This design was run with modified .lib files in place of the original ASAP7 PDK's. Gate delays, capacitances and power were changed (see the excerpt below), so these are not the results of the original ASAP7. The PDK's .lef, .gds and wire RC files are unchanged.

<file path="src/rtl/vjtag_pkg.sv">
// Shared types and constants for the virtual-JTAG data-register engine.
package vjtag_pkg;

  typedef enum logic [1:0] {
    S_IDLE  = 2'd0,
    S_CAP   = 2'd1,
    S_SHIFT = 2'd2
  } scan_state_e;

  localparam int ST_VLD   = 0;
  localparam int ST_OVR   = 1;
  localparam int ST_SHORT = 2;

  function automatic int unsigned bypass_code(input int unsigned ir_w);
    return (32'd1 << ir_w) - 32'd1;
  endfunction

endpackage

</file>
<file path="src/rtl/vjtag_shift_reg.sv">
// DR_W-bit LSB-first scan shift register with a bit counter that saturates at DR_W.
module vjtag_shift_reg #(
  parameter int DR_W  = 32,
  parameter int CNT_W = $clog2(DR_W + 1)
) (
  input  logic              clk,
  input  logic              rst,
  input  logic              load,
  input  logic              shift,
  input  logic [DR_W-1:0]   load_data,
  input  logic              tdi,
  output logic [DR_W-1:0]   shreg,
  output logic [CNT_W-1:0]  bitcnt
);

  logic [DR_W-1:0]  shreg_r;
  logic [CNT_W-1:0] bitcnt_r;

  // Capture load, LSB-first shift and saturating shifted-bit count.
  always_ff @(posedge clk or posedge rst) begin
    if (rst) begin
      shreg_r  <= '0;
      bitcnt_r <= '0;
    end else if (load) begin
      shreg_r  <= load_data;
      bitcnt_r <= '0;
    end else if (shift) begin
      shreg_r <= {tdi, shreg_r[DR_W-1:1]};
      if (bitcnt_r != CNT_W'(DR_W)) begin
        bitcnt_r <= bitcnt_r + CNT_W'(1);
      end
    end
  end

  assign shreg  = shreg_r;
  assign bitcnt = bitcnt_r;

endmodule

</file>
<file path="src/rtl/vjtag_dr_engine.sv">
// User-side data-register engine behind the virtual JTAG hub: IR decode,
// capture/shift/update of N_CH channels plus bypass, and a valid/ack update port.
module vjtag_dr_engine
  import vjtag_pkg::*;
#(
  parameter int IR_W = 4,
  parameter int N_CH = 4,
  parameter int DR_W = 32
) (
  input  logic                 clk_i,
  input  logic                 rst_i,
  input  logic                 tdi_i,
  output logic                 tdo_o,
  input  logic [IR_W-1:0]      ir_in_i,
  output logic [IR_W-1:0]      ir_out_o,
  input  logic                 vs_cdr_i,
  input  logic                 vs_sdr_i,
  input  logic                 vs_udr_i,
  input  logic                 vs_cir_i,
  input  logic                 vs_uir_i,
  input  logic [N_CH*DR_W-1:0] cap_data_i,
  output logic [DR_W-1:0]      upd_data_o,
  output logic [IR_W-1:0]      upd_ch_o,
  output logic                 upd_vld_o,
  input  logic                 upd_ack_i
);

  localparam int CNT_W = $clog2(DR_W + 1);

  scan_state_e      state_r;
  logic [IR_W-1:0]  ir_q_r;
  logic [IR_W-1:0]  ir_out_r;
  logic [DR_W-1:0]  upd_data_r;
  logic [IR_W-1:0]  upd_ch_r;
  logic             upd_vld_r;
  logic             tdo_r;
  logic             short_err_r;
  logic             overrun_r;

  logic             cdr_s, sdr_s, udr_s, cir_s, uir_s;
  logic             active_s, in_scan_s, full_s;
  logic             shift_s, accept_s, short_set_s, ovr_set_s;
  logic [DR_W-1:0]  cap_sel_s;
  logic [DR_W-1:0]  shreg_s;
  logic [CNT_W-1:0] bitcnt_s;
  logic [2:0]       flags_s;
  logic [IR_W-1:0]  status_s;

  // Strobe priority, channel select and update-check decisions.
  always_comb begin
    cdr_s = vs_cdr_i;
    sdr_s = vs_sdr_i & ~vs_cdr_i;
    udr_s = vs_udr_i & ~vs_cdr_i & ~vs_sdr_i;
    cir_s = vs_cir_i & ~vs_cdr_i & ~vs_sdr_i & ~vs_udr_i;
    uir_s = vs_uir_i & ~vs_cdr_i & ~vs_sdr_i & ~vs_udr_i & ~vs_cir_i;

    active_s  = (ir_q_r < IR_W'(N_CH));
    in_scan_s = (state_r != S_IDLE);
    full_s    = (bitcnt_s == CNT_W'(DR_W));

    cap_sel_s = '0;
    for (int k = 0; k < N_CH; k++) begin
      cap_sel_s = (ir_q_r == IR_W'(k)) ? cap_data_i[k*DR_W +: DR_W] : cap_sel_s;
    end

    shift_s     = sdr_s & in_scan_s & active_s;
    short_set_s = udr_s & (~in_scan_s | (active_s & ~full_s));
    accept_s    = udr_s & in_scan_s & active_s & full_s & (~upd_vld_r | upd_ack_i);
    ovr_set_s   = udr_s & in_scan_s & active_s & full_s & upd_vld_r & ~upd_ack_i;

    flags_s           = 3'b000;
    flags_s[ST_VLD]   = upd_vld_r;
    flags_s[ST_OVR]   = overrun_r;
    flags_s[ST_SHORT] = short_err_r;
    // Narrow IR widths silently drop the upper flag bits.
    status_s = IR_W'(flags_s);
  end

  vjtag_shift_reg #(
    .DR_W  (DR_W),
    .CNT_W (CNT_W)
  ) u_shift (
    .clk       (clk_i),
    .rst       (rst_i),
    .load      (cdr_s),
    .shift     (shift_s),
    .load_data (cap_sel_s),
    .tdi       (tdi_i),
    .shreg     (shreg_s),
    .bitcnt    (bitcnt_s)
  );

  // Scan FSM, registered tdo, IR latch, update handshake and sticky status.
  always_ff @(posedge clk_i or posedge rst_i) begin
    if (rst_i) begin
      state_r     <= S_IDLE;
      ir_q_r      <= IR_W'(bypass_code(IR_W));
      ir_out_r    <= '0;
      upd_data_r  <= '0;
      upd_ch_r    <= '0;
      upd_vld_r   <= 1'b0;
      tdo_r       <= 1'b0;
      short_err_r <= 1'b0;
      overrun_r   <= 1'b0;
    end else begin
      if (cdr_s) begin
        state_r <= S_CAP;
        tdo_r   <= cap_sel_s[0];
      end else begin
        case (state_r)
          S_CAP, S_SHIFT: begin
            if (sdr_s) begin
              state_r <= S_SHIFT;
              // Bypass is a one-bit register, so tdo simply follows tdi one clock late.
              tdo_r   <= active_s ? shreg_s[1] : tdi_i;
            end else if (udr_s) begin
              state_r <= S_IDLE;
            end
          end
          default: state_r <= S_IDLE;
        endcase
      end

      if (accept_s) begin
        upd_data_r <= shreg_s;
        upd_ch_r   <= ir_q_r;
        upd_vld_r  <= 1'b1;
      end else if (upd_ack_i) begin
        upd_vld_r <= 1'b0;
      end

      short_err_r <= short_set_s | (short_err_r & ~cir_s);
      overrun_r   <= ovr_set_s | (overrun_r & ~cir_s);

      if (cir_s) begin
        ir_out_r <= status_s;
      end
      if (uir_s) begin
        ir_q_r <= ir_in_i;
      end
    end
  end

  assign tdo_o      = tdo_r;
  assign ir_out_o   = ir_out_r;
  assign upd_data_o = upd_data_r;
  assign upd_ch_o   = upd_ch_r;
  assign upd_vld_o  = upd_vld_r;

endmodule

</file>
<file path="config.mk">
export PLATFORM = asap7
export DESIGN_NAME = vjtag_dr_engine
export DESIGN_NICKNAME = d
export VERILOG_FILES = /design/src/rtl/vjtag_pkg.sv /design/src/rtl/vjtag_shift_reg.sv /design/src/rtl/vjtag_dr_engine.sv
export SDC_FILE = /design/constraint.sdc
export NUM_CORES = 1
export LEC_CHECK = 0
export BC_NLDM_LIB_FILES = /design/modified/asap7sc7p5t_AO_RVT_FF_nldm_211120.lib /design/modified/asap7sc7p5t_INVBUF_RVT_FF_nldm_220122.lib /design/modified/asap7sc7p5t_OA_RVT_FF_nldm_211120.lib /design/modified/asap7sc7p5t_SIMPLE_RVT_FF_nldm_211120.lib /design/modified/asap7sc7p5t_SEQ_RVT_FF_nldm_220123.lib
export BUFFER_PORTS_ARGS = -buffer_cell BUFx2_ASAP7_75t_R
export CAP_MARGIN = 5
export CORE_AREA = 1 1 20 14.5
export CORNER = BC
export DETAILED_ROUTE_END_ITERATION = 8
export DIE_AREA = 0 0 21 15.5
export GPL_TIMING_DRIVEN = 0
export PLACE_DENSITY = 0.57
export SLEW_MARGIN = 30
export SYNTH_ARGS = -nofsm -noshare
export SYNTH_HDL_FRONTEND = slang
export SYNTH_SLANG_ARGS = --single-unit
export TNS_END_PERCENT = 100
</file>
<file path="constraint.sdc">
# times in ps, capacitances in fF
create_clock -name clk_i -period 915 [get_ports clk_i]
set_input_delay 228.75 -clock clk_i [delete_from_list [all_inputs] [get_ports clk_i]]
set_output_delay 228.75 -clock clk_i [all_outputs]
set_load 1 [all_outputs]
</file>
<file path="asap7_excerpts/config.mk">
# Excerpt of asap7/config.mk
# The design's config.mk overrides what is set with ?=.
export DONT_USE_CELLS          = *x1p*_ASAP7* *xp*_ASAP7*
export DONT_USE_CELLS          += SDF* ICG*
export IO_PLACER_H             ?= M4
export IO_PLACER_V             ?= M5
export MIN_ROUTING_LAYER       ?= M2
export MIN_CLK_ROUTING_LAYER   ?= M4
export MAX_ROUTING_LAYER       ?= M7
</file>
<file path="asap7_excerpts/tech.lef">
# Excerpt of asap7/lef/asap7_tech_1x_201209.lef
LAYER M1
  TYPE ROUTING ;
  DIRECTION VERTICAL ;
  PITCH 0.036 ;
  WIDTH 0.018 ;
END M1
LAYER M2
  TYPE ROUTING ;
  DIRECTION HORIZONTAL ;
  WIDTH 0.018 ;
  PITCH 0.045 0.036 ;
END M2
LAYER M3
  TYPE ROUTING ;
  DIRECTION VERTICAL ;
  PITCH 0.036 ;
  WIDTH 0.018 ;
END M3
LAYER M4
  TYPE ROUTING ;
  DIRECTION HORIZONTAL ;
  PITCH 0.048 ;
  WIDTH 0.024 ;
END M4
LAYER M5
  TYPE ROUTING ;
  DIRECTION VERTICAL ;
  PITCH 0.048 ;
  WIDTH 0.024 ;
END M5
LAYER M6
  TYPE ROUTING ;
  DIRECTION HORIZONTAL ;
  PITCH 0.064 ;
  WIDTH 0.032 ;
END M6
LAYER M7
  TYPE ROUTING ;
  DIRECTION VERTICAL ;
  PITCH 0.064 ;
  WIDTH 0.032 ;
  TYPE ROUTING ;
  DIRECTION VERTICAL ;
END M7
# Excerpt of asap7/lef/asap7sc7p5t_28_R_1x_220121a.lef
SITE asap7sc7p5t
  CLASS CORE ;
  SIZE 0.054 BY 0.270 ;
END asap7sc7p5t
</file>
<file path="asap7_excerpts/setRC.tcl">
# Excerpt of asap7/setRC.tcl
# kohm/um and fF/um, for estimates until the routed wires are extracted.
set_layer_rc -layer M2 -resistance 4.62311E-02 -capacitance 1.84542E-01
set_layer_rc -layer M3 -resistance 3.63251E-02 -capacitance 1.53955E-01
set_layer_rc -layer M4 -resistance 2.03083E-02 -capacitance 1.89434E-01
set_layer_rc -layer M5 -resistance 1.93005E-02 -capacitance 1.71593E-01
set_layer_rc -layer M6 -resistance 1.18619E-02 -capacitance 1.76146E-01
set_layer_rc -layer M7 -resistance 1.25311E-02 -capacitance 1.47030E-01
set_wire_rc -signal -resistance 3.23151E-02 -capacitance 1.73323E-01
set_wire_rc -clock -resistance 5.13971E-02 -capacitance 1.44549E-01
</file>
<file path="asap7_excerpts/modified/cells.lib">
/* modified .lib (not the original values) */
/* An excerpt, not the whole library; the values are the modified ones that the flow read. It holds,
   for a selection of cell families, the type with the most total area after synthesis (run 1). Some
   cells of the worst setup path after layout (run 1) are included. Delay tables are given for some
   arcs of that path, cut to the rows and columns near its slews and loads. The other tables are
   samples, cut to their first index points. Units and nominal conditions, the same in each file,
   are given once. Everything else is left out. */
/* /design/modified/asap7sc7p5t_AO_RVT_FF_nldm_211120.lib (modified) */
library (asap7sc7p5t_AO_RVT_FF_nldm_211120) {
  delay_model : table_lookup;
  capacitive_load_unit (1,ff);
  leakage_power_unit : "1pW";
  time_unit : "1ps";
  voltage_unit : "1V";
  nom_voltage : 0.77;
  lu_table_template (delay_template_7x7_x1) {
    variable_1 : input_net_transition;
    variable_2 : total_output_net_capacitance;
  }
  power_lut_template (power_template_7x7_x1) {
    variable_1 : input_transition_time;
    variable_2 : total_output_net_capacitance;
  }
  cell (AO221x1_ASAP7_75t_R) {
    area : 0.1458;
    leakage_power () {
      value : 57.4492;
    }
    pin (Y) {
      direction : output;
      function : "(A1 * A2) + (B1 * B2) + (C)";
      timing () {
        related_pin : "A1";
        timing_sense : positive_unate;
        timing_type : combinational;
        cell_rise (delay_template_7x7_x1) {
          index_1 ("5, 10");
          index_2 ("0.72, 1.44, 2.88");
          values ( \
            "23.6755, 26.7138, 31.9351", \
            "25.2674, 28.3097, 33.5465" \
          );
        }
      }
      internal_power () {
        related_pin : "C";
        when : "(!A1 * !A2 * !B1 * !B2)";
        rise_power (power_template_7x7_x1) {
          index_1 ("5, 10");
          index_2 ("0.72, 1.44, 2.88");
          values ( \
            "0.142454, 0.14816, 0.1545", \
            "0.138275, 0.143714, 0.148703" \
          );
        }
      }
    }
    pin (A1) {
      direction : input;
      capacitance : 0.702693;
    }
    pin (A2) {
      direction : input;
      capacitance : 0.656884;
    }
    pin (B1) {
      direction : input;
      capacitance : 0.764383;
    }
    pin (B2) {
      direction : input;
      capacitance : 0.720365;
    }
    pin (C) {
      direction : input;
      capacitance : 0.716112;
    }
  }
}
/* /design/modified/asap7sc7p5t_INVBUF_RVT_FF_nldm_220122.lib (modified) */
library (asap7sc7p5t_INVBUF_RVT_FF_nldm_211120) {
  lu_table_template (delay_template_7x7_x1) {
    variable_1 : input_net_transition;
    variable_2 : total_output_net_capacitance;
  }
  cell (BUFx2_ASAP7_75t_R) {
    area : 0.0729;
    leakage_power () {
      value : 126.119;
    }
    pin (Y) {
      direction : output;
      function : "A";
      timing () {
        related_pin : "A";
        timing_sense : positive_unate;
        timing_type : combinational;
        cell_rise (delay_template_7x7_x1) {
          index_1 ("10, 20, 40");
          index_2 ("1.44, 2.88, 5.76");
          values ( \
            "16.8187, 19.5178, 24.319", \
            "20.016, 22.6982, 27.4873", \
            "24.3567, 27.1253, 31.9301" \
          );
        }
      }
    }
    pin (A) {
      direction : input;
      capacitance : 0.502027;
    }
  }
  cell (INVx1_ASAP7_75t_R) {
    area : 0.04374;
    leakage_power () {
      value : 48.9243;
    }
    pin (Y) {
      direction : output;
      function : "!A";
      timing () {
        related_pin : "A";
        timing_sense : negative_unate;
        timing_type : combinational;
        cell_rise (delay_template_7x7_x1) {
          index_1 ("20, 40");
          index_2 ("0.72, 1.44");
          values ( \
            "12.1609, 16.1764", \
            "16.2156, 21.5407" \
          );
        }
      }
    }
    pin (A) {
      direction : input;
      capacitance : 0.881994;
    }
  }
}
/* /design/modified/asap7sc7p5t_OA_RVT_FF_nldm_211120.lib (modified) */
library (asap7sc7p5t_OA_RVT_FF_nldm_211120) {
  lu_table_template (delay_template_7x7_x1) {
    variable_1 : input_net_transition;
    variable_2 : total_output_net_capacitance;
  }
  cell (OA21x2_ASAP7_75t_R) {
    area : 0.10206;
    leakage_power () {
      value : 156.279;
    }
    pin (Y) {
      direction : output;
      function : "(A1 * B) + (A2 * B)";
      timing () {
        related_pin : "A1";
        timing_sense : positive_unate;
        timing_type : combinational;
        cell_rise (delay_template_7x7_x1) {
          index_1 ("5, 10, 20");
          index_2 ("1.44, 2.88");
          values ( \
            "31.2446, 36.2999", \
            "34.1641, 39.2206", \
            "39.7616, 44.766" \
          );
        }
      }
    }
    pin (A1) {
      direction : input;
      capacitance : 0.544154;
    }
    pin (A2) {
      direction : input;
      capacitance : 0.570671;
    }
    pin (B) {
      direction : input;
      capacitance : 0.559962;
    }
  }
}
/* /design/modified/asap7sc7p5t_SIMPLE_RVT_FF_nldm_211120.lib (modified) */
library (asap7sc7p5t_SIMPLE_RVT_FF_nldm_250407) {
  lu_table_template (delay_template_7x7) {
    variable_1 : input_net_transition;
    variable_2 : total_output_net_capacitance;
  }
  power_lut_template (power_template_7x7) {
    variable_1 : input_transition_time;
    variable_2 : total_output_net_capacitance;
  }
  cell (AND3x1_ASAP7_75t_R) {
    area : 0.08748;
    cell_leakage_power : 62.5478;
    leakage_power () {
      value : 62.5478;
    }
    pin (Y) {
      direction : output;
      function : "(A * B * C)";
      timing () {
        related_pin : "A";
        timing_sense : positive_unate;
        timing_type : combinational;
        cell_rise (delay_template_7x7) {
          index_1 ("5, 10");
          index_2 ("0.72, 1.44, 2.88");
          values ( \
            "18.1189, 21.0637, 26.092", \
            "19.5634, 22.4917, 27.5123" \
          );
        }
      }
    }
    pin (A) {
      direction : input;
      capacitance : 0.77092;
    }
    pin (B) {
      direction : input;
      capacitance : 0.722687;
    }
    pin (C) {
      direction : input;
      capacitance : 0.761592;
    }
  }
  cell (NAND2x1_ASAP7_75t_R) {
    area : 0.08748;
    cell_leakage_power : 92.739;
    leakage_power () {
      value : 92.739;
    }
    pin (Y) {
      direction : output;
      function : "(!A) + (!B)";
      timing () {
        related_pin : "A";
        timing_sense : negative_unate;
        timing_type : combinational;
        cell_rise (delay_template_7x7) {
          index_1 ("5, 10, 20");
          index_2 ("0.72, 1.44");
          values ( \
            "10.3916, 13.0746", \
            "12.5879, 15.287", \
            "16.4744, 19.6858" \
          );
        }
      }
    }
    pin (A) {
      direction : input;
      capacitance : 1.00345;
    }
    pin (B) {
      direction : input;
      capacitance : 1.00491;
    }
  }
  cell (NOR2x1_ASAP7_75t_R) {
    area : 0.08748;
    cell_leakage_power : 44.9554;
    leakage_power () {
      value : 44.9554;
    }
    pin (Y) {
      direction : output;
      function : "(!A * !B)";
      timing () {
        related_pin : "A";
        timing_sense : negative_unate;
        timing_type : combinational;
        cell_rise (delay_template_7x7) {
          index_1 ("5, 10, 20");
          index_2 ("0.72, 1.44, 2.88");
          values ( \
            "8.71783, 11.145, 15.8923", \
            "10.2837, 12.7884, 17.5594", \
            "12.3011, 15.2874, 20.5887" \
          );
        }
      }
    }
    pin (A) {
      direction : input;
      capacitance : 1.1766;
    }
    pin (B) {
      direction : input;
      capacitance : 1.19253;
    }
  }
  cell (OR4x1_ASAP7_75t_R) {
    area : 0.10206;
    cell_leakage_power : 62.144;
    leakage_power () {
      value : 62.144;
    }
    pin (Y) {
      direction : output;
      function : "(A) + (B) + (C) + (D)";
      timing () {
        related_pin : "A";
        timing_sense : positive_unate;
        timing_type : combinational;
        cell_rise (delay_template_7x7) {
          index_1 ("5, 10");
          index_2 ("0.72, 1.44, 2.88");
          values ( \
            "11.7808, 14.2133, 18.7751", \
            "13.4641, 15.8995, 20.4746" \
          );
        }
      }
      internal_power () {
        related_pin : "D";
        rise_power (power_template_7x7) {
          index_1 ("5, 10");
          index_2 ("0.72, 1.44");
          values ( \
            "0.215479, 0.222495", \
            "0.213612, 0.220744" \
          );
        }
      }
    }
    pin (A) {
      direction : input;
      capacitance : 0.624084;
    }
    pin (B) {
      direction : input;
      capacitance : 0.582963;
    }
    pin (C) {
      direction : input;
      capacitance : 0.581717;
    }
    pin (D) {
      direction : input;
      capacitance : 0.598921;
    }
  }
  cell (TIEHIx1_ASAP7_75t_R) {
    area : 0.04374;
    cell_leakage_power : 0.916737;
    leakage_power () {
      value : 0.916737;
    }
    pin (H) {
      direction : output;
      function : "1";
    }
  }
  cell (XOR2x2_ASAP7_75t_R) {
    area : 0.16038;
    cell_leakage_power : 195.573;
    leakage_power () {
      value : 195.573;
    }
    pin (Y) {
      direction : output;
      function : "(A * !B) + (!A * B)";
      timing () {
        related_pin : "A";
        timing_sense : non_unate;
        timing_type : combinational;
        cell_rise (delay_template_7x7) {
          index_1 ("5, 10");
          index_2 ("1.44, 2.88");
          values ( \
            "41.7782, 46.4539", \
            "44.432, 49.1152" \
          );
        }
      }
    }
    pin (A) {
      direction : input;
      capacitance : 1.13524;
    }
    pin (B) {
      direction : input;
      capacitance : 1.23318;
    }
  }
}
/* /design/modified/asap7sc7p5t_SEQ_RVT_FF_nldm_220123.lib (modified) */
library (asap7sc7p5t_SEQ_RVT_FF_nldm_220123) {
  lu_table_template (delay_template_7x7) {
    variable_1 : input_net_transition;
    variable_2 : total_output_net_capacitance;
  }
  power_lut_template (passive_power_template_7x1) {
    variable_1 : input_transition_time;
  }
  cell (DFFASRHQNx1_ASAP7_75t_R) {
    area : 0.37908;
    leakage_power () {
      value : 242.152;
    }
    pin (QN) {
      direction : output;
      function : "IQN";
      timing () {
        related_pin : "CLK";
        timing_sense : non_unate;
        timing_type : rising_edge;
        cell_fall (delay_template_7x7) {
          index_1 ("20, 40");
          index_2 ("1.44, 2.88, 5.76");
          values ( \
            "68.9518, 78.6926, 93.5242", \
            "75.3379, 85.0645, 99.9081" \
          );
        }
      }
    }
    pin (CLK) {
      direction : input;
      capacitance : 0.62894;
      internal_power () {
        when : "(!D * !RESETN * !SETN * !QN)";
        rise_power (passive_power_template_7x1) {
          index_1 ("5, 10, 20");
          values ( \
            "0.34119, 0.336253, 0.331471" \
          );
        }
      }
    }
    pin (D) {
      direction : input;
      capacitance : 0.779286;
    }
    pin (RESETN) {
      direction : input;
      capacitance : 1.00364;
    }
    pin (SETN) {
      direction : input;
      capacitance : 1.45558;
    }
    ff (IQN,IQNN) {
      clear : "!SETN";
      clocked_on : "CLK";
      next_state : "!D";
      preset : "!RESETN";
    }
  }
}
</file>
# results with the modified .lib
# Word level (Yosys, flattened, before mapping)
# Index checks and enable logic that the tools add are counted.
# word_totals
mem_bits_rw	0
latch_bits	0
out_inout_bits	42
elab_cells	85
n_memories	0
reg_bits	87
romBits	0
# op_classes
add_sub_neg	1
order_cmp	1
n_shift	0
bitwise	35
n_div	0
reduce_logical	10
n_eq_ne	8
multipliers	0
n_mux	19
# op_table
operator	n
$mux 32	6
$and 1x1->1	22
$mux 6	3
$reduce_bool 2->1	6
$not 1->1	9
$eq 4x2->1 const B	2
$mux 2	4
$add 6x1->6 const B	1
$eq 6x6->1 const B	1
$mux 1	6
$ne 6x6->1 const B	1
$eq 4x1->1 const B	1
$logic_not 4->1	1
$lt 4x3->1 const B	1
$ne 4x4->1 const B	1
$or 1x1->1	4
$reduce_and 2->1	2
$eq 2x1->1 const B	1
$eq 2x2->1 const B	1
$reduce_or 2->1	1

# Longest topological paths before layout
# Gate-level depths: netlist (run 1).
# logic_depth
ltp_word	9
mapped_depth	7
ltp_nobuf	4

# Cells and area by module
# Synthesis (run 1) repeated with hierarchy kept, for this count alone.
# hier_totals
cells_unflattened	620
area_unflattened_um2	80.263
# modules_own_cells
mod	n_inst	seq_area_each_um2	area_per_inst_um2	cells_each
vjtag_dr_engine	1	18.575	50.738	402
vjtag_shift_reg	1	14.405	29.524	218

# Worst setup path before layout (run 1)
# Ideal clock, no wire load.
# synth_timing
kind	input port to flip-flop
start	input vs_sdr_i
end	register upd_data_r[10] (netlist: upd_data_o[10])
n_path_buf	2
path_stages	6
slack_ps	510.0
arrival_ps	381.4
cell_sequence	BUFx3 -> NOR2x1 -> AND2x2 -> AND5x2 -> BUFx4f -> OA21x2
# synth_via
elab_chain_cells	6
# synth_rtl
item	line	source
start: declaration	vjtag_dr_engine.sv:17	input logic vs_sdr_i,
$not 1->1	vjtag_dr_engine.sv:53	udr_s = vs_udr_i & ~vs_cdr_i & ~vs_sdr_i;
$and 1x1->1	vjtag_dr_engine.sv:53	
$and 1x1->1 (4 in series)	vjtag_dr_engine.sv:68	accept_s = udr_s & in_scan_s & active_s & full_s & (~upd_vld_r | upd_ack_i);
end signal: assignment	vjtag_dr_engine.sv:125	upd_data_r <= shreg_s;
end: declaration	vjtag_dr_engine.sv:33	logic [DR_W-1:0] upd_data_r;
# Every way passes these cells.
# A chain may end at the register's enable or synchronous reset.

# Worst setup path after layout (run 1)
# layout_timing
start	register upd_vld_r (netlist: upd_vld_o)
end	output upd_vld_o
# layout_rtl
item	line	source
start: declaration	vjtag_dr_engine.sv:35	logic upd_vld_r;
start signal: assignment	vjtag_dr_engine.sv:101	upd_vld_r <= 1'b0;
start signal: assignment	vjtag_dr_engine.sv:127	upd_vld_r <= 1'b1;
start signal: assignment	vjtag_dr_engine.sv:129	upd_vld_r <= 1'b0;
end: declaration	vjtag_dr_engine.sv:24	output logic upd_vld_o,
# No word-level cell between the ends.

# Cells and area after synthesis (run 1), for the excerpt's cell types
# synth_cell_usage
cell	n	area_um2
DFFASRHQNx1	87	32.980
OR4x1	68	6.940
AO221x1	31	4.520
OA21x2	44	4.491
INVx1	87	3.805
BUFx2	45	3.280
AND3x1	11	0.962
NAND2x1	11	0.962
NOR2x1	6	0.525
XOR2x2	2	0.321
TIEHIx1	1	0.044
other types (19)	144	15.790
all cells	537	74.620

# Slew, load and delay along the final worst setup path (run 1)
# Extracted parasitics: loads include the wires, and delays are computed at the effective capacitance, not at the whole load.
# layout_path_start
kind	flip-flop to output port
launch_clock_arrival_ps	60.3
# layout_arcs
cell	arc	edge_in_out	wire_delay_in_ps	in_slew_ps	fanout	output_load_fF	arc_delay_ps
DFFASRHQNx1	CLK->QN	rise->fall	0.0	28.4	2	2.19	76.6
INVx1	A->Y	fall->rise	0.2	36.4	2	1.24	19.1
BUFx2	A->Y	rise->rise	0.1	22.9	1	1.14	20.1
# layout_capture
arrival_ps	176.5
t_required_ps	686.2
slack_ps	509.7

# results with the modified .lib
==> flow_summary.json, run 1 <==
{
  "run_status": "finished clean",
  "clkTransAtPathRegs_ps": 29,
  "fin_area_sq_um": 96.8,
  "cts-root-buf": "BUFx4",
  "arrival_ps": 177,
  "dieArea_sq_um": 326,
  "cp-end-kind": "output pin",
  "hold_viol": 0,
  "vias_per_cell": 7.28,
  "whs_ps": 64.4,
  "ff2ff_setup_slack_ps": 624,
  "die_w_um": 21,
  "rows": 49,
  "drtIter0Drc": 264,
  "crit_path_max_incr_delay_ps": 77,
  "skew_ps": 5.77,
  "synth_cell_types": 30,
  "cts.sinks": 87,
  "crit_chain": "INVx1, BUFx2",
  "critPathLaunchType": "flop",
  "drv_slew": 0,
  "dpl.hpwl_um": 1740,
  "drt-pass1-iter-count": 4,
  "num_antenna_cells": 0,
  "maxCapViolCount": 0,
  "vdd_drop_max_v": 0.000992,
  "port_buffers": 181,
  "cp_max_fo": 2,
  "io-pin-count": 183,
  "holdBufCountCts": 0,
  "grt_pass1_wl_um": 3360,
  "min_period_ps": 405,
  "slew_headroom": 0.698,
  "critPathKind": "reg2out",
  "ctsResizeCount": 0,
  "hp-class": "reg2reg",
  "yosys.area.top_type": "DFFASRHQNx1",
  "powerDensity_nw_per_um2": 3370,
  "setup_viol": 0,
  "nFillCells": 1344,
  "num-nets-final": 958,
  "fp.dieH_um": 15.5,
  "worst_pin_slew_ps": 96.8,
  "core_sq_um": 251,
  "grt_pass1_vias": 6141,
  "drive_above_1_share": 0.426,
  "cts_tree": "done",
  "drc_errors": 0,
  "grt_setup_unrepaired": "false",
  "wl_per_cell_um": 2.47,
  "synth-main-ff-cell": "DFFASRHQNx1",
  "fin_tns_setup_ps": 0,
  "gr-total-overflow": 0,
  "ant_nets": 0,
  "total_power_mw": 0.326,
  "synth.top_cell.area_share": 0.442,
  "ys_top_cells_by_area": "DFFASRHQNx1 (44%), OR4x1 (9.3%), AO221x1 (6.1%), OA21x2 (6.0%), OA211x2 (5.5%)",
  "insertion_delay_ps": 60,
  "totalWireLength_um": 2270,
  "yosysSeqAreaShare": 0.442,
  "avgSynthCellArea_sq_um": 0.139,
  "grt_max_degree": 32,
  "numCtsBuffers": 9,
  "dr_total_vias": 6701,
  "yosys_warnings": 1,
  "fmax_mhz": 2470,
  "grt_use_total": 0.0828,
  "p_leak_nw": 63.6,
  "cp.required_ps": 686,
  "rr_startpoint": "u_shift.bitcnt[2]",
  "globalplace.congestion": 0.550,
  "async_reset_ff_frac": 1.00,
  "synth_seq_cells": 87,
  "start_util": 0.298,
  "placed_area_sq_um": 95.1,
  "cts_setup_buffers": 0,
  "crit_path_top_delay_cell": "DFFASRHQNx1",
  "holdCritStartpoint": "upd_ch_o[3]",
  "synthTopCellsByCount": "DFFASRHQNx1 (87), INVx1 (87), OR4x1 (68)",
  "clockBufferDepth": 2,
  "crit_path_start": "upd_vld_o",
  "syn_inst": 537,
  "syn_area_sq_um": 74.6,
  "syn_to_final_growth_pct": 29.7,
  "finish.utilization": 0.386,
  "fin_crit_sh": 0.443,
  "htreeDepth": 3
}
==> layer usage <==
layer | wire length [um] | global-route usage | vias to the layer above | share of wire
M7 | 0 | 0 | - | 0
M6 | 0 | 0 | 0 | 0
M5 | 91 | 0.0253 | 0 | 0.040
M4 | 324 | 0.0401 | 89 | 0.14
M3 | 886 | 0.132 | 494 | 0.39
M2 | 967 | 0.216 | 3661 | 0.43
M1 | - | - | 2457 | -
==> critical path: cells and delay by family, from the launching register on <==
family	cells	cell delay [ps]
DFF	1	77
buffers and inverters	2	39
==> final cells by class <==
class	count	area, sq um	share of cell area
well taps	98	2.86	0.0295
tie cells	88	3.85	0.0398
multi-input cells	303	32.9	0.340
inverters	87	3.85	0.0398
flip-flops and latches	87	33.0	0.341
clock inverters	6	0.510	0.00527
repair buffers	183	13.8	0.143
plain buffers	58	4.86	0.0502
clock buffers	10	1.15	0.0119
==> placed cells by master, fill, tap and decap left out, drive strengths merged, types with 7 or more instances in the layout <==
cell type and count:
AND3 11, TIEHI 87, NAND2 12, OA21 44
AND2 7, AO221 31, AO32 31, AO21 36
BUF 251, OR4 68, DFFASRHQN 87, INV 93
OA211 35
==> state kept, by name, summed over array words and instances, names as in the netlist <==
signal,flops
state_r,2
u_shift.bitcnt,6
u_shift.shreg,32
overrun_r,1
ir_out_o,3
upd_vld_o,1
upd_data_o,32
upd_ch_o,4
short_err_r,1
tdo_o,1
ir_q_r,4
==> path summary, 6_finish.rpt <==
| path | endpoint | depth (start not counted) |
|---|---|---|
| min in group asynchronous | upd_ch_o[2] | 2 |
| max in group asynchronous | ir_q_r[2] | 4 |
| setup / recovery | upd_vld_o | 2 |
| hold / removal | upd_ch_o[3] | 1 |
| setup reg to reg | upd_data_o[10] | 5 |
| hold reg to reg | upd_ch_o[3] | 1 |
==> through the flow <==
step / cells / worst slack [ps]
finish: 920 / 510
global route: 920 / 503
CTS: 920 / 509
detailed placement: 904 / 470
global placement: 902 / 127
floorplan: 623 / 243
==> power by group <==
group / total [mW] / switching, mW / leakage (nW) / internal, mW
Clock: 0.109 / 0.0642 / 1.89 / 0.0445
Combinational: 0.106 / 0.0548 / 50.3 / 0.0512
Sequential: 0.111 / 0.00498 / 11.5 / 0.106
==> logic make-up after synthesis <==
group / after synthesis / synth area share
compound gates: 183 / 0.277
xor+xnor: 2 / 0.00430
buf+inv: 145 / 0.116
flops: 87 / 0.442
other cells: 2 / 0.00117
simple gates: 118 / 0.159
Power figures use the tool's default switching activity.
==> inputs of run 2 (changes only) <==
==> constraint.sdc (replaced) <==
# times in ps, capacitances in fF
create_clock -name clk_i -period 382 [get_ports clk_i]
set_input_delay 95.5 -clock clk_i [delete_from_list [all_inputs] [get_ports clk_i]]
set_output_delay 95.5 -clock clk_i [all_outputs]
set_load 1 [all_outputs]
# results with the modified .lib
==> run 2 against run 1 <==
  * Sequential share of layout area barely moved
  * Utilization barely moved
  * Sequential cell count did not move
  * Largest power group unchanged
  * Highest routed layer unchanged
==> flow_summary.json, run 2 (synthesized netlist as in run 1, its figures left out) <==
{
  "dpl.hpwl_um": 1730,
  "fin_crit_sh": 0.768,
  "gr-total-overflow": 0,
  "fin_tns_setup_ps": 0,
  "start_util": 0.298,
  "ant_nets": 0,
  "grt_use_total": 0.0836,
  "drc_errors": 0,
  "grt_setup_unrepaired": "false",
  "powerDensity_nw_per_um2": 8120,
  "hold_viol": 0,
  "fp.dieH_um": 15.5,
  "vias_per_cell": 7.41,
  "min_period_ps": 293,
  "hp-class": "in2async",
  "port_buffers": 181,
  "drt-pass1-iter-count": 4,
  "clkTransAtPathRegs_ps": 28,
  "regArea_sq_um": 33.0,
  "globalplace.congestion": 0.559,
  "slew_headroom": 0.732,
  "cts-root-buf": "BUFx4",
  "clockBufferDepth": 2,
  "vdd_drop_max_v": 0.00274,
  "cts_tree": "done",
  "die_w_um": 21,
  "cts_setup_buffers": 0,
  "grt_max_degree": 40,
  "fmax_mhz": 3410,
  "dr_total_vias": 6815,
  "multi_input_area_sq_um": 32.9,
  "rows": 49,
  "maxCapViolCount": 0,
  "io-pin-count": 183,
  "insertion_delay_ps": 60,
  "worst_pin_slew_ps": 85.9,
  "syn_to_final_growth_pct": 29.8,
  "setup_viol": 0,
  "num_antenna_cells": 0,
  "dieArea_sq_um": 326,
  "grt_pass1_wl_um": 3370,
  "cp_max_fo": 10,
  "num-nets-final": 958,
  "nFillCells": 1348,
  "cts.sinks": 87,
  "drive_above_1_share": 0.426,
  "critPathLaunchType": "flop",
  "drv_slew": 0,
  "cp.required_ps": 421,
  "core_sq_um": 251,
  "cp-end-kind": "flop",
  "totalWireLength_um": 2280,
  "mostFrequentLayoutCells": "BUFx2 (226), DFFASRHQNx1 (87), TIEHIx1 (87), INVx1 (86), OR4x1 (68)",
  "grt_pass1_vias": 6130,
  "htreeDepth": 3,
  "whs_ps": 37.0,
  "layout_commonest_cell": "BUFx2",
  "wl_per_cell_um": 2.48,
  "run_status": "finished clean",
  "arrival_ps": 333,
  "numCtsBuffers": 9,
  "holdBufCountCts": 0,
  "critPathKind": "reg2reg",
  "skew_ps": 5.33,
  "ctsResizeCount": 0,
  "drtIter0Drc": 275,
  "p_leak_nw": 63.7
}
-- run 2: changes by cell type in the layout (fill, tap and decap cells not counted) --
cell | previous run | this run
INVx5 | 2 | 1
BUFx5 | 0 | 3
INVx4 | 3 | 0
INVx2 | 1 | 0
INVx3 | 1 | 3
-- run 2: worst paths after layout --
check | cells past startpoint | from | slack, ps | end
setup / recovery | 7 | ir_q_r[2] | 89 | u_shift.shreg[30]
hold / removal | 2 | rst_i | 37 | upd_data_o[22]
setup reg to reg | 7 | ir_q_r[2] | 89 | u_shift.shreg[30]
hold reg to reg | 1 | upd_ch_o[3] | 65 | upd_ch_o[3]
max in group asynchronous | 4 | rst_i | 199 | ir_q_r[0]
min in group clk_i | 2 | vs_udr_i | 54 | short_err_r
-- run 2: layout make-up --
cell class | instances | share of cell area
repair buffers | 183 | 0.143
clock buffers | 13 | 0.0155
multi-input cells | 303 | 0.340
tie cells | 88 | 0.0397
clock inverters | 3 | 0.00226
inverters | 87 | 0.0399
flip-flops and latches | 87 | 0.341
plain buffers | 58 | 0.0501
well taps | 98 | 0.0295
-- run 2: power breakdown --
part           switching (mW)  internal [mW]  total (mW)
logic                   0.131          0.123       0.254
clock network           0.138          0.128       0.265
registers              0.0121          0.255       0.267
-- run 2: critical path: stages (launching register included) --
cell         delay [ps]
DFFASRHQNx1          68
BUFx4f               24
AND2x2               21
BUFx3                25
AND3x1               36
BUFx2                39
AO221x1              36
AO21x1               20
-- run 2: per-layer routing --
layer / wire length [um] / up-vias / global-route usage
M2: 974 / 3767 / 0.216
M7: 0 / - / 0
M1: - / 2457 / -
M5: 75 / 0 / 0.0196
M3: 919 / 506 / 0.139
M4: 311 / 85 / 0.0398
M6: 0 / 0 / 0
-- run 2: metrics by stage --
step                total power [mW]  cell area, sq um  setup WS [ps]  cells   util
global route                   0.813              96.9           80.4    920  0.386
finish                         0.786              96.9           88.7    920  0.386
CTS                            0.789              96.9           89.2    920  0.386
floorplan                      0.453              78.4           61.2    623      -
detailed placement             0.527              95.1           67.3    904  0.379
global placement               0.524              94.4          -22.2    902  0.377
==> inputs of run 3 (changes only) <==
--- a/config.mk
+++ b/config.mk
@@ -13,7 +13,7 @@
 export DETAILED_ROUTE_END_ITERATION = 8
 export DIE_AREA = 0 0 21 15.5
 export GPL_TIMING_DRIVEN = 0
-export PLACE_DENSITY = 0.57
+export PLACE_DENSITY = 0.59
 export SLEW_MARGIN = 30
 export SYNTH_ARGS = -nofsm -noshare
 export SYNTH_HDL_FRONTEND = slang
==> constraint.sdc (replaced) <==
# times in ps, capacitances in fF
create_clock -name clk_i -period 250 [get_ports clk_i]
set_input_delay 62.5 -clock clk_i [delete_from_list [all_inputs] [get_ports clk_i]]
set_output_delay 62.5 -clock clk_i [all_outputs]
set_load 1 [all_outputs]
# results with the modified .lib
==> run 3 against run 2 <==
  * The flow now finishes with violations (negative setup slack)
  * Largest power group is now combinational logic
  * Fmax grew 9.7%
  * Via count is 4.4% higher
  * Largest cell class is now multi-input gates
  * Final cell count is 6.2% higher
  * Count of clock-buffer cells in the layout down 1
  * Die area stayed put
  * Sequential cell count unchanged
  * Wire length is 8.1% higher
  * Clock skew down 0.43 ps
  * Total power grew 67%
  * First-iteration DRC count fell by 16%
  * Sequential share of layout area decreased by 3.2 points
==> flow_summary.json, run 3 (synthesized netlist as in run 1, its figures left out) <==
{
  "io-pin-count": 183,
  "clkPwrFrac": 0.329,
  "run_status": "finished, violations left",
  "arrival_ps": 308,
  "grt_max_degree": 39,
  "totalWireLength_um": 2470,
  "layout_commonest_cell": "BUFx2",
  "wl_m4_um": 318,
  "die_w_um": 21,
  "critPathKind": "reg2reg",
  "drtIter0Drc": 232,
  "swShare": 0.352,
  "grt_pass1_vias": 6427,
  "cts-root-buf": "BUFx4",
  "worst-path-buf-inv": 1,
  "crit_path_max_incr_delay_ps": 84,
  "seq_power_share": 0.309,
  "wl_per_cell_um": 2.52,
  "vdd_drop_max_v": 0.00571,
  "cts_tree": "done",
  "drive_above_1_share": 0.480,
  "num-nets-final": 1015,
  "hold_viol": 0,
  "finish.utilization": 0.426,
  "fin_area_sq_um": 107,
  "reg2regPathDepth": 5,
  "fmax_mhz": 3740,
  "numCtsBuffers": 9,
  "slew_headroom": 0.631,
  "grt_use_total": 0.0891,
  "setup_viol": 69,
  "grt_setup_unrepaired": "true",
  "clkTransAtPathRegs_ps": 28,
  "crit_chain": "BUFx3, OR3x1, OR5x1, XOR2x2, AND2x2",
  "ant_nets": 0,
  "start_util": 0.298,
  "drv_slew": 0,
  "placed_area_sq_um": 95.6,
  "cts.sinks": 87,
  "cp-end-kind": "flop",
  "crit_family": "simple AND/OR/NAND/NOR gates",
  "critPathLaunchType": "flop",
  "wl_m3_um": 1060,
  "r2r-end": "u_shift.bitcnt[4]",
  "drt-pass1-iter-count": 4,
  "grt_pass1_wl_um": 3560,
  "drc_errors": 0,
  "vias_per_cell": 7.28,
  "worst_pin_slew_ps": 118,
  "intPower_mw": 0.848,
  "maxCapViolCount": 0,
  "skew_ps": 4.90,
  "htreeDepth": 3,
  "cp.required_ps": 291,
  "fp.dieH_um": 15.5,
  "powerDensity_nw_per_um2": 12300,
  "p_leak_nw": 85.4,
  "clockBufferDepth": 2,
  "ff2ff_setup_slack_ps": -17,
  "dieArea_sq_um": 326,
  "total_power_mw": 1.31,
  "crit_path_top_delay_cell": "DFFASRHQNx1",
  "fin_tns_setup_ps": -564,
  "layout.cells.non_filler": 977,
  "fin_crit_sh": 1.07,
  "core_sq_um": 251,
  "violations": "negative setup slack",
  "syn_to_final_growth_pct": 43.1,
  "p_switching_mw": 0.462,
  "min_period_ps": 267,
  "placedCellCount": 904,
  "wl_m2_um": 969,
  "nFillCells": 1343,
  "dr_total_vias": 7112,
  "dpl.hpwl_um": 1740,
  "gr-total-overflow": 0,
  "rows": 49,
  "rr_startpoint": "u_shift.bitcnt[1]",
  "mostFrequentLayoutCells": "BUFx2 (201), DFFASRHQNx1 (87), TIEHIx1 (87), INVx1 (82), OR4x1 (68)",
  "combPwrFrac": 0.361,
  "insertion_delay_ps": 59,
  "globalplace.congestion": 0.549,
  "hp-class": "in2async",
  "cp_max_fo": 4,
  "port_buffers": 181,
  "fin_ws_ps": -17.3,
  "num_antenna_cells": 0
}
run 3: cell types whose count changed in the layout (fill, tap and decap cells not counted), moves of 4 or more:
cell / before / now
BUFx3: 4 / 44
BUFx6f: 6 / 34
BUFx2: 226 / 201
BUFx12f: 0 / 10
AND3x1: 11 / 7
INVx1: 86 / 82
INVx2: 0 / 4
run 3: final cells by class:
class | instances | area, sq um | area share
Sequential cell | 87 | 33.0 | 0.309
Timing Repair Buffer | 239 | 20.0 | 0.188
Clock inverter | 4 | 0.350 | 0.00328
Tie cell | 88 | 3.85 | 0.0360
Inverter | 87 | 3.92 | 0.0367
Tap cell | 98 | 2.86 | 0.0268
Clock buffer | 12 | 1.50 | 0.0141
Multi-Input combinational cell | 305 | 34.0 | 0.319
Buffer | 57 | 7.28 | 0.0681
run 3: per-stage QoR:
stage | setup slack (ps) | hold slack (ps)
after floorplan | -4.44 | 61.9
after global placement | -37.8 | 64.6
after detailed placement | -31.0 | 64.4
after CTS | -16.2 | 2.51
after global routing | -21.4 | 12.1
final | -17.3 | 15.5
run 3: layer usage:
metal	track usage	vias up	share of wire
M1	-	2576	-
M2	0.216	3867	0.39
M3	0.154	544	0.43
M4	0.0419	119	0.13
M5	0.0298	6	0.047
M6	0	0	0.00081
M7	0	-	0
run 3: timing repair:
item / CTS / global route
gates cloned: 6 / 9
endpoints found under the setup margin: 73 / 76
resized for setup: 64 / 53
pin swaps: 12 / 41
endpoints found under the hold margin: 0 / 2
setup buffers: 28 / 14
hold buffers: 0 / 1
run 3: worst max-delay path by stage:
stage | startpoint | to | cells after the start
6_report | u_shift.bitcnt[1] | u_shift.bitcnt[4] | 5
5_1_grt | u_shift.bitcnt[1] | upd_ch_o[0] | 5
4_1_cts | u_shift.bitcnt[1] | upd_data_o[0] | 5
3_5_place_dp | upd_vld_o | upd_data_o[0] | 5
3_3_place_gp | rst_i | ir_q_r[3] | 2
2_1_floorplan | u_shift.bitcnt[4] | upd_ch_o[0] | 5
run 3: power groups by stage:
stage	clock [mW]	sequential [mW]	combinational (mW)
final	0.431	0.405	0.473
after global routing	0.451	0.407	0.490
after CTS	0.437	0.405	0.430
after detailed placement	0	0.419	0.389
after global placement	0	0.419	0.382
after floorplan	0	0.418	0.275
run 3: worst min-delay path, stage by stage:
cell   delay, ps
BUFx2         12
BUFx2         19
INVx5         24
